Note: the PDK is modified. The flow below ran on ASAP7 with modified .lib files, in which the cells' delays, pin capacitances and power were randomly rescaled. The results are therefore not those of the original ASAP7. The other PDK files (.lef, .gds, wire RC) are unchanged.

$ cat config.mk
export PLATFORM = asap7
export DESIGN_NAME = hazard_mc
export DESIGN_NICKNAME = d
export VERILOG_FILES = /design/src/rtl/hazard_mc.sv
export SDC_FILE = /design/constraint.sdc
export NUM_CORES = 1
export LEC_CHECK = 0
export BC_NLDM_LIB_FILES = /design/modified/asap7sc7p5t_AO_RVT_FF_nldm_211120.lib /design/modified/asap7sc7p5t_INVBUF_RVT_FF_nldm_220122.lib /design/modified/asap7sc7p5t_OA_RVT_FF_nldm_211120.lib /design/modified/asap7sc7p5t_SIMPLE_RVT_FF_nldm_211120.lib /design/modified/asap7sc7p5t_SEQ_RVT_FF_nldm_220123.lib
export BUFFER_PORTS_ARGS = -buffer_cell BUFx2_ASAP7_75t_R
export CAP_MARGIN = 40
export CORE_MARGIN = 1
export CORE_UTILIZATION = 54
export CORNER = BC
export DETAILED_ROUTE_END_ITERATION = 10
export HOLD_SLACK_MARGIN = 15.0
export PLACE_DENSITY = 0.79
export RECOVER_POWER = 25
export SYNTH_ARGS = -nofsm -noshare
export SYNTH_HDL_FRONTEND = slang
export SYNTH_SLANG_ARGS = --single-unit
$ cat constraint.sdc
# times in ps, capacitances in fF
create_clock -name clk -period 280 [get_ports clk]
set_input_delay 42 -clock clk [delete_from_list [all_inputs] [get_ports clk]]
set_output_delay 42 -clock clk [all_outputs]
set_load 10 [all_outputs]
$ cat src/rtl/hazard_mc.sv
// Pipeline hazard unit: forwarding, load-use, multi-cycle divide and memory-wait stalls, branch flush.
// Controls are combinational from the current stage contents; div_cnt and the perf counters are registered.
module hazard_mc #(
  parameter int REG_AW      = 5,
  parameter int DIV_LATENCY = 4,
  parameter int CNT_W       = 32
) (
  input  logic              clk,
  input  logic              reset,
  input  logic [REG_AW-1:0] Rs1D,
  input  logic [REG_AW-1:0] Rs2D,
  input  logic [REG_AW-1:0] Rs1E,
  input  logic [REG_AW-1:0] Rs2E,
  input  logic [REG_AW-1:0] RdE,
  input  logic [REG_AW-1:0] RdM,
  input  logic [REG_AW-1:0] RdW,
  input  logic              ResultSrcE_zero,
  input  logic              RegWriteM,
  input  logic              RegWriteW,
  input  logic              PCSrcE,
  input  logic              MulDivE,
  input  logic              MemReqM,
  input  logic              MemReadyM,
  output logic              StallF,
  output logic              StallD,
  output logic              StallE,
  output logic              StallM,
  output logic              FlushD,
  output logic              FlushE,
  output logic              FlushM,
  output logic              FlushW,
  output logic [1:0]        ForwardAE,
  output logic [1:0]        ForwardBE,
  output logic              DivBusy,
  output logic [CNT_W-1:0]  StallCount,
  output logic [CNT_W-1:0]  FlushCount
);

  localparam int DCW = (DIV_LATENCY > 1) ? $clog2(DIV_LATENCY) : 1;
  localparam logic [DCW-1:0] DIV_LAST = DCW'(DIV_LATENCY - 1);

  logic [DCW-1:0] div_cnt;
  logic           memstall;
  logic           divstall;
  logic           lwstall;

  assign memstall = MemReqM && !MemReadyM;
  assign divstall = MulDivE && (div_cnt != DIV_LAST);
  assign lwstall  = ResultSrcE_zero && (RdE != '0) && ((RdE == Rs1D) || (RdE == Rs2D));
  assign DivBusy  = divstall && !memstall && !reset;

  // M has priority over W: it holds the younger value of the register
  always_comb begin
    ForwardAE = 2'b00;
    if ((Rs1E != '0) && (Rs1E == RdM) && RegWriteM)      ForwardAE = 2'b10;
    else if ((Rs1E != '0) && (Rs1E == RdW) && RegWriteW) ForwardAE = 2'b01;
    ForwardBE = 2'b00;
    if ((Rs2E != '0) && (Rs2E == RdM) && RegWriteM)      ForwardBE = 2'b10;
    else if ((Rs2E != '0) && (Rs2E == RdW) && RegWriteW) ForwardBE = 2'b01;
  end

  always_comb begin
    StallF = 1'b0;
    StallD = 1'b0;
    StallE = 1'b0;
    StallM = 1'b0;
    FlushD = 1'b0;
    FlushE = 1'b0;
    FlushM = 1'b0;
    FlushW = 1'b0;
    if (reset) begin
      FlushD = 1'b1;
      FlushE = 1'b1;
      FlushM = 1'b1;
      FlushW = 1'b1;
    end else if (memstall) begin
      // a taken branch stays parked in E and flushes once the access completes
      StallF = 1'b1;
      StallD = 1'b1;
      StallE = 1'b1;
      StallM = 1'b1;
      FlushW = 1'b1;
    end else if (divstall) begin
      StallF = 1'b1;
      StallD = 1'b1;
      StallE = 1'b1;
      FlushM = 1'b1;
    end else if (lwstall) begin
      StallF = 1'b1;
      StallD = 1'b1;
      FlushE = 1'b1;
      FlushD = PCSrcE;
    end else if (PCSrcE) begin
      FlushD = 1'b1;
      FlushE = 1'b1;
    end
  end

  always_ff @(posedge clk) begin
    if (reset || !MulDivE) begin
      div_cnt <= '0;
    end else if (!memstall) begin
      div_cnt <= (div_cnt == DIV_LAST) ? '0 : div_cnt + 1'b1;
    end
  end

  always_ff @(posedge clk) begin
    if (reset) begin
      StallCount <= '0;
      FlushCount <= '0;
    end else begin
      if (StallF && (StallCount != '1))             StallCount <= StallCount + 1'b1;
      if ((FlushD || FlushE) && (FlushCount != '1)) FlushCount <= FlushCount + 1'b1;
    end
  end

endmodule

$ cat asap7_excerpts/config.mk
# Excerpt of asap7/config.mk
# The design's config.mk overrides what is set with ?=.
export DONT_USE_CELLS          = *x1p*_ASAP7* *xp*_ASAP7*
export DONT_USE_CELLS          += SDF* ICG*
export MIN_ROUTING_LAYER       ?= M2
export MIN_CLK_ROUTING_LAYER   ?= M4
export MAX_ROUTING_LAYER       ?= M7
$ cat asap7_excerpts/tech.lef
# Excerpt of asap7/lef/asap7_tech_1x_201209.lef
LAYER M2
  TYPE ROUTING ;
  DIRECTION HORIZONTAL ;
  WIDTH 0.018 ;
  PITCH 0.045 0.036 ;
END M2
LAYER M3
  TYPE ROUTING ;
  DIRECTION VERTICAL ;
  PITCH 0.036 ;
  WIDTH 0.018 ;
END M3
LAYER M4
  TYPE ROUTING ;
  DIRECTION HORIZONTAL ;
  PITCH 0.048 ;
  WIDTH 0.024 ;
END M4
LAYER M5
  TYPE ROUTING ;
  DIRECTION VERTICAL ;
  PITCH 0.048 ;
  WIDTH 0.024 ;
END M5
LAYER M6
  TYPE ROUTING ;
  DIRECTION HORIZONTAL ;
  PITCH 0.064 ;
  WIDTH 0.032 ;
END M6
LAYER M7
  TYPE ROUTING ;
  DIRECTION VERTICAL ;
  PITCH 0.064 ;
  WIDTH 0.032 ;
  TYPE ROUTING ;
  DIRECTION VERTICAL ;
END M7
# Excerpt of asap7/lef/asap7sc7p5t_28_R_1x_220121a.lef
SITE asap7sc7p5t
  CLASS CORE ;
  SIZE 0.054 BY 0.270 ;
END asap7sc7p5t
$ cat asap7_excerpts/setRC.tcl
# Excerpt of asap7/setRC.tcl
# kohm/um and fF/um, for estimates until the routed wires are extracted.
set_layer_rc -layer M2 -resistance 4.62311E-02 -capacitance 1.84542E-01
set_layer_rc -layer M3 -resistance 3.63251E-02 -capacitance 1.53955E-01
set_layer_rc -layer M4 -resistance 2.03083E-02 -capacitance 1.89434E-01
set_layer_rc -layer M5 -resistance 1.93005E-02 -capacitance 1.71593E-01
set_layer_rc -layer M6 -resistance 1.18619E-02 -capacitance 1.76146E-01
set_layer_rc -layer M7 -resistance 1.25311E-02 -capacitance 1.47030E-01
set_wire_rc -signal -resistance 3.23151E-02 -capacitance 1.73323E-01
set_wire_rc -clock -resistance 5.13971E-02 -capacitance 1.44549E-01
$ cat asap7_excerpts/modified/cells.lib
/* Modified .lib (not the original ASAP7 values) */
/* Excerpt of the modified library that the flow read. Cells: for some kinds of gate, the type with
   the most instances after synthesis. It also covers part of the worst setup path after synthesis.
   Delay tables are given for some arcs of that path, cut to the rows and columns near its slews and
   loads. Where several tables fit an arc's edges, the slowest sets its delay; tables that set no
   delay on this path are left out. The other tables are samples, cut to their first index points.
   All files have the units and conditions of the first. Other cells, attributes and tables are
   omitted. */
/* /design/modified/asap7sc7p5t_AO_RVT_FF_nldm_211120.lib (modified) */
library (asap7sc7p5t_AO_RVT_FF_nldm_211120) {
  delay_model : table_lookup;
  capacitive_load_unit (1,ff);
  leakage_power_unit : "1pW";
  time_unit : "1ps";
  voltage_unit : "1V";
  nom_voltage : 0.77;
  lu_table_template (delay_template_7x7_x1) {
    variable_1 : input_net_transition;
    variable_2 : total_output_net_capacitance;
  }
  cell (AO211x2_ASAP7_75t_R) {
    area : 0.23328;
    pin (Y) {
      direction : output;
      function : "(A1 * A2) + (B) + (C)";
      timing () {
        related_pin : "A2";
        timing_sense : positive_unate;
        timing_type : combinational;
        cell_fall (delay_template_7x7_x1) {
          index_1 ("5, 10, 20");
          index_2 ("1.44, 2.88");
          values ( \
            "14.0906, 16.132", \
            "14.9537, 16.9893", \
            "16.3654, 18.4092" \
          );
        }
      }
    }
    pin (A1) {
      direction : input;
      capacitance : 1.09894;
      rise_capacitance : 1.08182;
      fall_capacitance : 1.09894;
    }
    pin (A2) {
      direction : input;
      capacitance : 1.04135;
      rise_capacitance : 1.03146;
      fall_capacitance : 1.04135;
    }
    pin (B) {
      direction : input;
      capacitance : 0.994162;
      rise_capacitance : 0.977315;
      fall_capacitance : 0.994162;
    }
    pin (C) {
      direction : input;
      capacitance : 1.03847;
      rise_capacitance : 1.03847;
      fall_capacitance : 1.03626;
    }
  }
  cell (AO21x1_ASAP7_75t_R) {
    area : 0.08748;
    leakage_power () {
      value : 53.3098;
    }
    pin (Y) {
      direction : output;
      function : "(A1 * A2) + (B)";
    }
    pin (A1) {
      direction : input;
      capacitance : 0.682009;
      rise_capacitance : 0.682009;
      fall_capacitance : 0.672757;
    }
    pin (A2) {
      direction : input;
      capacitance : 0.69759;
      rise_capacitance : 0.69759;
      fall_capacitance : 0.697401;
    }
    pin (B) {
      direction : input;
      capacitance : 0.697909;
      rise_capacitance : 0.6895;
      fall_capacitance : 0.697909;
    }
  }
}
/* /design/modified/asap7sc7p5t_INVBUF_RVT_FF_nldm_220122.lib (modified) */
library (asap7sc7p5t_INVBUF_RVT_FF_nldm_211120) {
  lu_table_template (delay_template_7x7_x1) {
    variable_1 : input_net_transition;
    variable_2 : total_output_net_capacitance;
  }
  power_lut_template (power_template_7x7_x1) {
    variable_1 : input_transition_time;
    variable_2 : total_output_net_capacitance;
  }
  cell (BUFx2_ASAP7_75t_R) {
    area : 0.0729;
    leakage_power () {
      value : 59.1454;
    }
    pin (Y) {
      direction : output;
      function : "A";
      timing () {
        related_pin : "A";
        timing_sense : positive_unate;
        timing_type : combinational;
        cell_rise (delay_template_7x7_x1) {
          index_1 ("40, 80, 160");
          index_2 ("5.76, 11.52");
          values ( \
            "21.8326, 28.0978", \
            "25.8434, 32.0622", \
            "31.0458, 37.2598" \
          );
        }
      }
    }
    pin (A) {
      direction : input;
      capacitance : 0.490486;
      rise_capacitance : 0.490486;
      fall_capacitance : 0.4902;
    }
  }
  cell (INVx1_ASAP7_75t_R) {
    area : 0.04374;
    leakage_power () {
      value : 24.4622;
    }
    pin (Y) {
      direction : output;
      function : "!A";
      timing () {
        related_pin : "A";
        timing_sense : negative_unate;
        timing_type : combinational;
        cell_rise (delay_template_7x7_x1) {
          index_1 ("10, 20");
          index_2 ("11.52, 23.04");
          values ( \
            "51.1408, 94.8027", \
            "56.132, 99.6921" \
          );
        }
      }
      internal_power () {
        related_pin : "A";
        rise_power (power_template_7x7_x1) {
          index_1 ("5, 10, 20");
          index_2 ("0.72, 1.44");
          values ( \
            "0.212315, 0.218665", \
            "0.204423, 0.208245", \
            "0.20718, 0.208673" \
          );
        }
      }
    }
    pin (A) {
      direction : input;
      capacitance : 0.533298;
      rise_capacitance : 0.533269;
      fall_capacitance : 0.533298;
    }
  }
}
/* /design/modified/asap7sc7p5t_OA_RVT_FF_nldm_211120.lib (modified) */
library (asap7sc7p5t_OA_RVT_FF_nldm_211120) {
  lu_table_template (delay_template_7x7_x1) {
    variable_1 : input_net_transition;
    variable_2 : total_output_net_capacitance;
  }
  cell (OAI21x1_ASAP7_75t_R) {
    area : 0.11664;
    leakage_power () {
      value : 32.0511;
    }
    pin (Y) {
      direction : output;
      function : "(!A1 * !A2) + (!B)";
      timing () {
        related_pin : "A1";
        timing_sense : negative_unate;
        timing_type : combinational;
        cell_rise (delay_template_7x7_x1) {
          index_1 ("5, 10, 20");
          index_2 ("0.72, 1.44");
          values ( \
            "8.46275, 10.5894", \
            "10.1338, 12.2271", \
            "12.9225, 15.5117" \
          );
        }
      }
    }
    pin (A1) {
      direction : input;
      capacitance : 1.31356;
      rise_capacitance : 1.31356;
      fall_capacitance : 1.29842;
    }
    pin (A2) {
      direction : input;
      capacitance : 1.14366;
      rise_capacitance : 1.14227;
      fall_capacitance : 1.14366;
    }
    pin (B) {
      direction : input;
      capacitance : 1.46162;
      rise_capacitance : 1.46097;
      fall_capacitance : 1.46162;
    }
  }
}
/* /design/modified/asap7sc7p5t_SIMPLE_RVT_FF_nldm_211120.lib (modified) */
library (asap7sc7p5t_SIMPLE_RVT_FF_nldm_250407) {
  lu_table_template (delay_template_7x7) {
    variable_1 : input_net_transition;
    variable_2 : total_output_net_capacitance;
  }
  power_lut_template (power_template_7x7) {
    variable_1 : input_transition_time;
    variable_2 : total_output_net_capacitance;
  }
  cell (AND2x2_ASAP7_75t_R) {
    area : 0.08748;
    pin (Y) {
      direction : output;
      function : "(A * B)";
      timing () {
        related_pin : "B";
        timing_sense : positive_unate;
        timing_type : combinational;
        cell_fall (delay_template_7x7) {
          index_1 ("5, 10");
          index_2 ("2.88, 5.76");
          values ( \
            "13.7467, 16.994", \
            "15.1427, 18.393" \
          );
        }
      }
    }
    pin (A) {
      direction : input;
      capacitance : 0.480698;
      rise_capacitance : 0.480698;
      fall_capacitance : 0.471101;
    }
    pin (B) {
      direction : input;
      capacitance : 0.490459;
      rise_capacitance : 0.489718;
      fall_capacitance : 0.490459;
    }
  }
  cell (AND3x1_ASAP7_75t_R) {
    area : 0.08748;
    cell_leakage_power : 43.848;
    leakage_power () {
      value : 43.848;
    }
    pin (Y) {
      direction : output;
      function : "(A * B * C)";
    }
    pin (A) {
      direction : input;
      capacitance : 0.555324;
      rise_capacitance : 0.554559;
      fall_capacitance : 0.555324;
    }
    pin (B) {
      direction : input;
      capacitance : 0.52058;
      rise_capacitance : 0.52058;
      fall_capacitance : 0.511085;
    }
    pin (C) {
      direction : input;
      capacitance : 0.548604;
      rise_capacitance : 0.548604;
      fall_capacitance : 0.538456;
    }
  }
  cell (NAND2x1_ASAP7_75t_R) {
    area : 0.08748;
    cell_leakage_power : 28.4789;
    leakage_power () {
      value : 28.4789;
    }
    pin (Y) {
      direction : output;
      function : "(!A) + (!B)";
      timing () {
        related_pin : "A";
        timing_sense : negative_unate;
        timing_type : combinational;
        cell_rise (delay_template_7x7) {
          index_1 ("5, 10");
          index_2 ("0.72, 1.44");
          values ( \
            "8.14269, 10.2451", \
            "9.86368, 11.9786" \
          );
        }
      }
    }
    pin (A) {
      direction : input;
      capacitance : 1.08977;
      rise_capacitance : 1.08977;
      fall_capacitance : 1.05576;
    }
    pin (B) {
      direction : input;
      capacitance : 1.09136;
      rise_capacitance : 1.08973;
      fall_capacitance : 1.09136;
    }
  }
  cell (NOR2x1_ASAP7_75t_R) {
    area : 0.08748;
    cell_leakage_power : 16.5142;
    leakage_power () {
      value : 16.5142;
    }
    pin (Y) {
      direction : output;
      function : "(!A * !B)";
      timing () {
        related_pin : "A";
        timing_sense : negative_unate;
        timing_type : combinational;
        cell_rise (delay_template_7x7) {
          index_1 ("5, 10, 20");
          index_2 ("0.72, 1.44, 2.88");
          values ( \
            "9.6102, 12.2858, 17.519", \
            "11.3364, 14.0974, 19.3568", \
            "13.5603, 16.8522, 22.6962" \
          );
        }
      }
    }
    pin (A) {
      direction : input;
      capacitance : 1.24196;
      rise_capacitance : 1.20013;
      fall_capacitance : 1.24196;
    }
    pin (B) {
      direction : input;
      capacitance : 1.25878;
      rise_capacitance : 1.25878;
      fall_capacitance : 1.25654;
    }
  }
  cell (OR3x1_ASAP7_75t_R) {
    area : 0.08748;
    cell_leakage_power : 42.956;
    leakage_power () {
      value : 42.956;
    }
    pin (Y) {
      direction : output;
      function : "(A) + (B) + (C)";
    }
    pin (A) {
      direction : input;
      capacitance : 0.640621;
      rise_capacitance : 0.640621;
      fall_capacitance : 0.639418;
    }
    pin (B) {
      direction : input;
      capacitance : 0.600923;
      rise_capacitance : 0.589431;
      fall_capacitance : 0.600923;
    }
    pin (C) {
      direction : input;
      capacitance : 0.633343;
      rise_capacitance : 0.6205;
      fall_capacitance : 0.633343;
    }
  }
  cell (OR5x1_ASAP7_75t_R) {
    area : 0.11664;
    pin (Y) {
      direction : output;
      function : "(A) + (B) + (C) + (D) + (E)";
      timing () {
        related_pin : "E";
        timing_sense : positive_unate;
        timing_type : combinational;
        cell_fall (delay_template_7x7) {
          index_1 ("5, 10");
          index_2 ("1.44, 2.88, 5.76");
          values ( \
            "27.7467, 31.868, 38.6687", \
            "28.4089, 32.5389, 39.3345" \
          );
        }
      }
    }
    pin (A) {
      direction : input;
      capacitance : 0.555993;
      rise_capacitance : 0.555993;
      fall_capacitance : 0.554127;
    }
    pin (B) {
      direction : input;
      capacitance : 0.512028;
      rise_capacitance : 0.500862;
      fall_capacitance : 0.512028;
    }
    pin (C) {
      direction : input;
      capacitance : 0.510065;
      rise_capacitance : 0.498356;
      fall_capacitance : 0.510065;
    }
    pin (D) {
      direction : input;
      capacitance : 0.510462;
      rise_capacitance : 0.497845;
      fall_capacitance : 0.510462;
    }
    pin (E) {
      direction : input;
      capacitance : 0.550416;
      rise_capacitance : 0.536995;
      fall_capacitance : 0.550416;
    }
  }
  cell (XNOR2x2_ASAP7_75t_R) {
    area : 0.16038;
    cell_leakage_power : 74.0952;
    leakage_power () {
      value : 74.0952;
    }
    pin (Y) {
      direction : output;
      function : "(A * B) + (!A * !B)";
      internal_power () {
        related_pin : "B";
        rise_power (power_template_7x7) {
          index_1 ("5, 10");
          index_2 ("1.44, 2.88, 5.76");
          values ( \
            "1.4222, 1.44464, 1.46369", \
            "1.40861, 1.42971, 1.44993" \
          );
        }
      }
    }
    pin (A) {
      direction : input;
      capacitance : 1.13635;
      rise_capacitance : 1.12962;
      fall_capacitance : 1.13635;
    }
    pin (B) {
      direction : input;
      capacitance : 1.06506;
      rise_capacitance : 1.06506;
      fall_capacitance : 0.964128;
    }
  }
  cell (XOR2x2_ASAP7_75t_R) {
    area : 0.16038;
    pin (Y) {
      direction : output;
      function : "(A * !B) + (!A * B)";
      timing () {
        related_pin : "B";
        timing_sense : negative_unate;
        timing_type : combinational;
        when : "A";
        cell_fall (delay_template_7x7) {
          index_1 ("5, 10");
          index_2 ("1.44, 2.88");
          values ( \
            "16.2213, 18.031", \
            "16.998, 18.8089" \
          );
        }
      }
    }
    pin (A) {
      direction : input;
      capacitance : 1.04562;
      rise_capacitance : 0.964655;
      fall_capacitance : 1.04562;
    }
    pin (B) {
      direction : input;
      capacitance : 1.13583;
      rise_capacitance : 1.13583;
      fall_capacitance : 1.12896;
    }
  }
}
/* /design/modified/asap7sc7p5t_SEQ_RVT_FF_nldm_220123.lib (modified) */
library (asap7sc7p5t_SEQ_RVT_FF_nldm_220123) {
  lu_table_template (delay_template_7x7) {
    variable_1 : input_net_transition;
    variable_2 : total_output_net_capacitance;
  }
  power_lut_template (passive_power_template_7x1) {
    variable_1 : input_transition_time;
  }
  cell (DFFHQNx1_ASAP7_75t_R) {
    area : 0.2916;
    leakage_power () {
      value : 105.489;
    }
    pin (QN) {
      direction : output;
      function : "IQN";
      timing () {
        related_pin : "CLK";
        timing_sense : non_unate;
        timing_type : rising_edge;
        cell_rise (delay_template_7x7) {
          index_1 ("5, 10");
          index_2 ("0.72, 1.44, 2.88");
          values ( \
            "28.3541, 31.1524, 35.7276", \
            "29.6754, 32.4402, 37.0206" \
          );
        }
      }
    }
    pin (CLK) {
      direction : input;
      capacitance : 0.438488;
      rise_capacitance : 0.434657;
      fall_capacitance : 0.438488;
      internal_power () {
        when : "(!D * !QN)";
        fall_power (passive_power_template_7x1) {
          index_1 ("5, 10, 20");
          values ( \
            "0.620447, 0.615439, 0.610982" \
          );
        }
      }
    }
    pin (D) {
      direction : input;
      capacitance : 0.521934;
      rise_capacitance : 0.521934;
      fall_capacitance : 0.520175;
    }
    ff (IQN,IQNN) {
      clocked_on : "CLK";
      next_state : "!D";
    }
  }
}
(results with the modified .lib)
## Cells and area after synthesis, for the excerpt's cell types

Instances and area:

| library cell | number | area (um2) |
|---|---|---|
| INVx1 | 76 | 3.324 |
| DFFHQNx1 | 66 | 19.246 |
| AND3x1 | 27 | 2.362 |
| OR3x1 | 27 | 2.362 |
| AO21x1 | 24 | 2.100 |
| OAI21x1 | 23 | 2.683 |
| BUFx2 | 22 | 1.604 |
| XNOR2x2 | 21 | 3.368 |
| OR5x1 | 19 | 2.216 |
| NOR2x1 | 18 | 1.575 |
| XOR2x2 | 11 | 1.764 |
| NAND2x1 | 8 | 0.700 |
| AND2x2 | 5 | 0.437 |
| AO211x2 | 2 | 0.467 |
| types not in the excerpt (24) | 125 | 15.047 |
| total | 474 | 59.253 |

## Worst setup path after synthesis, arc by arc

No wires, ideal clock.

- Path type: input port to output port
- Arrival at the input port: 42.0 ps

Arc by arc:

| library cell | arc | edges | slew at the input (ps) | fanout | output load (fF) | cell delay (ps) |
|---|---|---|---|---|---|---|
| XOR2x2 | B -> Y | rise -> fall | 0.0 | 1 | 0.55 | 14.3 |
| OR5x1 | E -> Y | fall -> fall | 5.3 | 3 | 2.65 | 31.3 |
| AO211x2 | A2 -> Y | fall -> fall | 17.2 | 3 | 1.89 | 16.6 |
| AND2x2 | B -> Y | fall -> fall | 7.3 | 6 | 4.12 | 15.8 |
| INVx1 | A -> Y | fall -> rise | 11.7 | 6 | 13.22 | 58.4 |
| BUFx2 | A -> Y | rise -> rise | 115.7 | 1 | 10.00 | 32.7 |

- Arrival time: 211.1 ps
- Required time: 238.0 ps
- Setup slack: 26.9 ps

(results with the modified .lib)
==> run summary <==
The flow ran to the end, and the final reports show no timing, DRC or antenna violations. Across the VDD grid, the largest voltage drop is 4560 µV. Static timing analysis puts the maximum clock frequency at 4110 MHz. The share of synthesized flip-flops with an asynchronous set or reset works out to 0. The half-perimeter wire length of the detailed placement result was 977 µm. In the synthesized netlist, the number of instances is 474.

The cell area after synthesis was 59.3 µm². Counting cells, the worst reg-to-reg path comes to 6. The net count of the finished layout is 629.

The fraction of M3 tracks used by global routing is 0.185. For the M4 usage in global routing, the log shows 0.0618. Before CTS, the worst setup slack after placement is 39.5 ps.

Clock insertion delay at the later pin of the skew report: 35 ps. For the sum of routed wire length over all layers, the log shows 1250 µm. The number of buffers added to fix hold violations after cts was 1; the x dimension of the die was 12.5 µm. Clock transition at the register clock pins on the worst setup and hold paths after CTS: 18 ps. Number of core rows: 38. For the worst setup path, the data arrival time is 270 ps. In this run the critical register-to-register path is launched from StallCount[3]$_SDFFE_PP0P_. The run gives 0 as the number of failing hold endpoints at the final stage.

For the setup skew after layout, the log shows 3.25 ps. Synthesis inferred 66 register bits. The die is 12.5 µm tall. In this run the worst setup path begins at StallCount[3]$_SDFFE_PP0P_.

In the final routing, the length of wire on M2 measures 467 µm. The tree built by TritonCTS fans out to 66 sinks. Overall track demand over capacity in global routing: 0.0997. The worst setup path is captured at a flip-flop.

In this run the most critical hold path is launched from MulDivE. For the count of synthesis-stage warnings from yosys, the log shows 1. In the detailed route, the total length drawn on M3 is 558 µm.

The tools report the startpoint kind of the worst setup timing path as a flip-flop. The first TritonRoute pass finished after 2 iterations. From synthesis to final layout, the design area changed by 18.8%. The die covers 156 µm². The first global-routing pass estimated 2020 µm of wire. The post-CTS repair timing setup buffer count was 0. The core outline area is 107 µm².

Largest net degree at the start of global routing: 34. After detailed placement, the design holds a cell count of 649. Setup repair after global routing left no endpoint under its margin. The logs give 0.658 for the utilization after layout and 518 for the number of nets produced by synthesis. The most used flip-flop cell after synthesis is DFFHQNx1_ASAP7_75t_R.

The clock passes through at most 2 buffers. The adder-cell share of the synthesized area came out at 0. The area share of and/or/nand/nor cells after synthesis works out to 0.276. The routed design uses 173 µm of M4 wire.

Power density of the placed cells: 10700 mW/mm². The fraction of the cycle the final worst path needs works out to 0.869. The final standard cell count with taps included and fillers excluded was 666. The post-synthesis compound-gate area fraction was 0.215. The tools report the total leakage power as 0.0269 µW. The worst setup slack after layout was 36.6 ps.

The total clock buffers created by CTS is 9. The number of H-tree branching levels was 3. The fraction of synthesized cell area taken by the top area cell type was 0.325. The headroom to the max-slew limit came out at 0.732. The count of distinct cell types in the synthesized netlist is 38, and the sequential area share after synthesis is 0.325. For this run the aggregate overflow at the end of global routing stands at 0. The via count of the first global-routing pass was 4505; the remaining number of nets flagged by the antenna check after routing was 0.

The clock period could shrink to 243 ps. In this run, post-CTS repair resized a total of 0 instances. Setup total negative slack on the finished layout was measured at 0 ps. The critical path is of the flip-flop to flip-flop type. The global routing stage identified its most utilized layer as M2.

Input and output buffers added on the ports amount to 120. The number of vias per cell after detailed routing came out at 7.07. The tools report the M2 usage in global routing as 0.215. For this design the top-level I/O count stands at 121.

For the max-cap violation count, the log shows 0. The largest total area in the synthesized netlist belongs to DFFHQNx1_ASAP7_75t_R. The number of DRC markers after the initial detailed-route iteration came out at 108. In this run the worst path has a maximum fanout of 17. In the post-synthesis netlist, the biggest area contributors are DFFHQNx1_ASAP7_75t_R (32%), XNOR2x2_ASAP7_75t_R (5.7%), INVx1_ASAP7_75t_R (5.6%). The DRC violation count after routing is 0, and the required time of the critical path is 307 ps. For the starting density of the core, the log shows 0.554. TritonCTS built the clock tree. The min-delay analysis places its worst path in the category primary input to flip-flop.

The slew at the pin closest to its max-slew limit is 85.8 ps. 0 antenna diodes ended up in the layout. The placer's final routability congestion estimate is 0.550. The share of post-route cells with drive strength above 1 is 0.397, and the layout filler cell count is 566. By area, the combinational part of the netlist is dominated by simple AND/OR/NAND/NOR gates. The logs give 0 for the setup violation total in the final timing report and 4706 for the total vias in the final route. The detailed-route wire length per cell was 1.87 µm.

After synthesis, the mean cell area works out to 0.125 µm². The tools report the clock root buffer as BUFx2_ASAP7_75t_R. For the count of final max-slew check failures, the log shows 0. The xor/xnor cell area share of the yosys netlist is 0.0866, and the depth of the worst hold-timing path is 3.
==> state kept, by name (all words and copies together) (netlist names) <==
name and flops:
div_cnt 2, StallCount 32, FlushCount 32
==> cells in the final DEF, fill, tap and decap left out, types with 4 or more instances in the layout <==
cell type and count:
BUFx4f_ASAP7_75t_R 4, OR5x1_ASAP7_75t_R 19, AND5x1_ASAP7_75t_R 5, OR2x2_ASAP7_75t_R 14, AOI21x1_ASAP7_75t_R 13, NOR3x1_ASAP7_75t_R 4
DFFHQNx1_ASAP7_75t_R 66, NOR2x1_ASAP7_75t_R 18, OA21x2_ASAP7_75t_R 10, XOR2x2_ASAP7_75t_R 11, AO21x1_ASAP7_75t_R 24, BUFx2_ASAP7_75t_R 131
OA211x2_ASAP7_75t_R 17, AND4x1_ASAP7_75t_R 8, OR4x1_ASAP7_75t_R 23, AND3x1_ASAP7_75t_R 27, BUFx3_ASAP7_75t_R 7, INVx1_ASAP7_75t_R 77
AND2x2_ASAP7_75t_R 5, OAI21x1_ASAP7_75t_R 23, AOI211x1_ASAP7_75t_R 6, OR3x1_ASAP7_75t_R 27, XNOR2x2_ASAP7_75t_R 21, AOI221x1_ASAP7_75t_R 5
NAND2x1_ASAP7_75t_R 8
==> synth_stat cells, drive strengths merged (5+ instances only) <==
cell type and number:
AND5 5, NAND2 8, AOI21 13, OR3 28, OAI21 23, DFFHQN 66
XNOR2 21, NOR3 5, AOI211 6, XOR2 11, AO21 24, OR4 24
NOR2 18, AND3 28, OA21 10, AND4 9, OR2 15, AOI221 5
BUF 29, OR5 20, OA211 17, INV 77, AND2 5
==> kinds of logic after synthesis <==
group	count (synthesis)
simple gates	165
buf+inv	106
compound gates	105
flops	66
xor+xnor	32
==> cell type report <==
cell class / instances / area, µm² / area share
multi-input combinational: 302 / 34.2 / 0.486
tap: 76 / 2.22 / 0.0315
inverter: 77 / 3.37 / 0.0478
sequential: 66 / 19.2 / 0.273
clock buffer: 15 / 1.76 / 0.0251
timing repair buffer: 129 / 9.51 / 0.135
clock inverter: 1 / 0.0729 / 0.00104
==> worst max-delay path: stages, from the launching register on <==
cell and delay [ps]:
DFFHQNx1_ASAP7_75t_R 40, OR5x1_ASAP7_75t_R 40, OR4x1_ASAP7_75t_R 38, NOR3x1_ASAP7_75t_R 21
AO21x1_ASAP7_75t_R 44, OA21x2_ASAP7_75t_R 30, OA21x2_ASAP7_75t_R 17
==> worst paths after layout <==
path                                               endpoint  slack (ps)
worst max-delay path             StallCount[0]$_SDFFE_PP0P_          37
worst min-delay path                div_cnt[0]$_SDFFE_PP0N_          25
worst max register to register   StallCount[0]$_SDFFE_PP0P_          37
worst min register to register  StallCount[19]$_SDFFE_PP0P_          31
==> report_power, final <==
group / total [µW] / internal [µW] / switching (µW) / leakage, µW
registers: 311 / 306 / 5.30 / 0.00761
clock network: 294 / 177 / 117 / 0.000983
logic: 150 / 70.8 / 79.3 / 0.0183
total: 755 / 553 / 202 / 0.0269
==> routing by layer <==
layer	vias to the layer above	part of all wire
M2	2464	0.37
M6	0	0
M5	0	0.037
M3	298	0.45
M1	1888	-
M4	56	0.14
M7	-	0
==> per-stage QoR <==
| stage | power, µW | hold WS (ps) | cell area [µm²] |
|---|---|---|---|
| after floorplan | 438 | 30.0 | 59.3 |
| after global placement | 471 | 31.6 | 68.5 |
| after detailed placement | 472 | 31.6 | 68.5 |
| after CTS | 758 | 23.9 | 70.4 |
| after global routing | 772 | 22.3 | 70.4 |
| final | 755 | 25.5 | 70.4 |
Note: power is estimated with default switching activity, not from simulation.
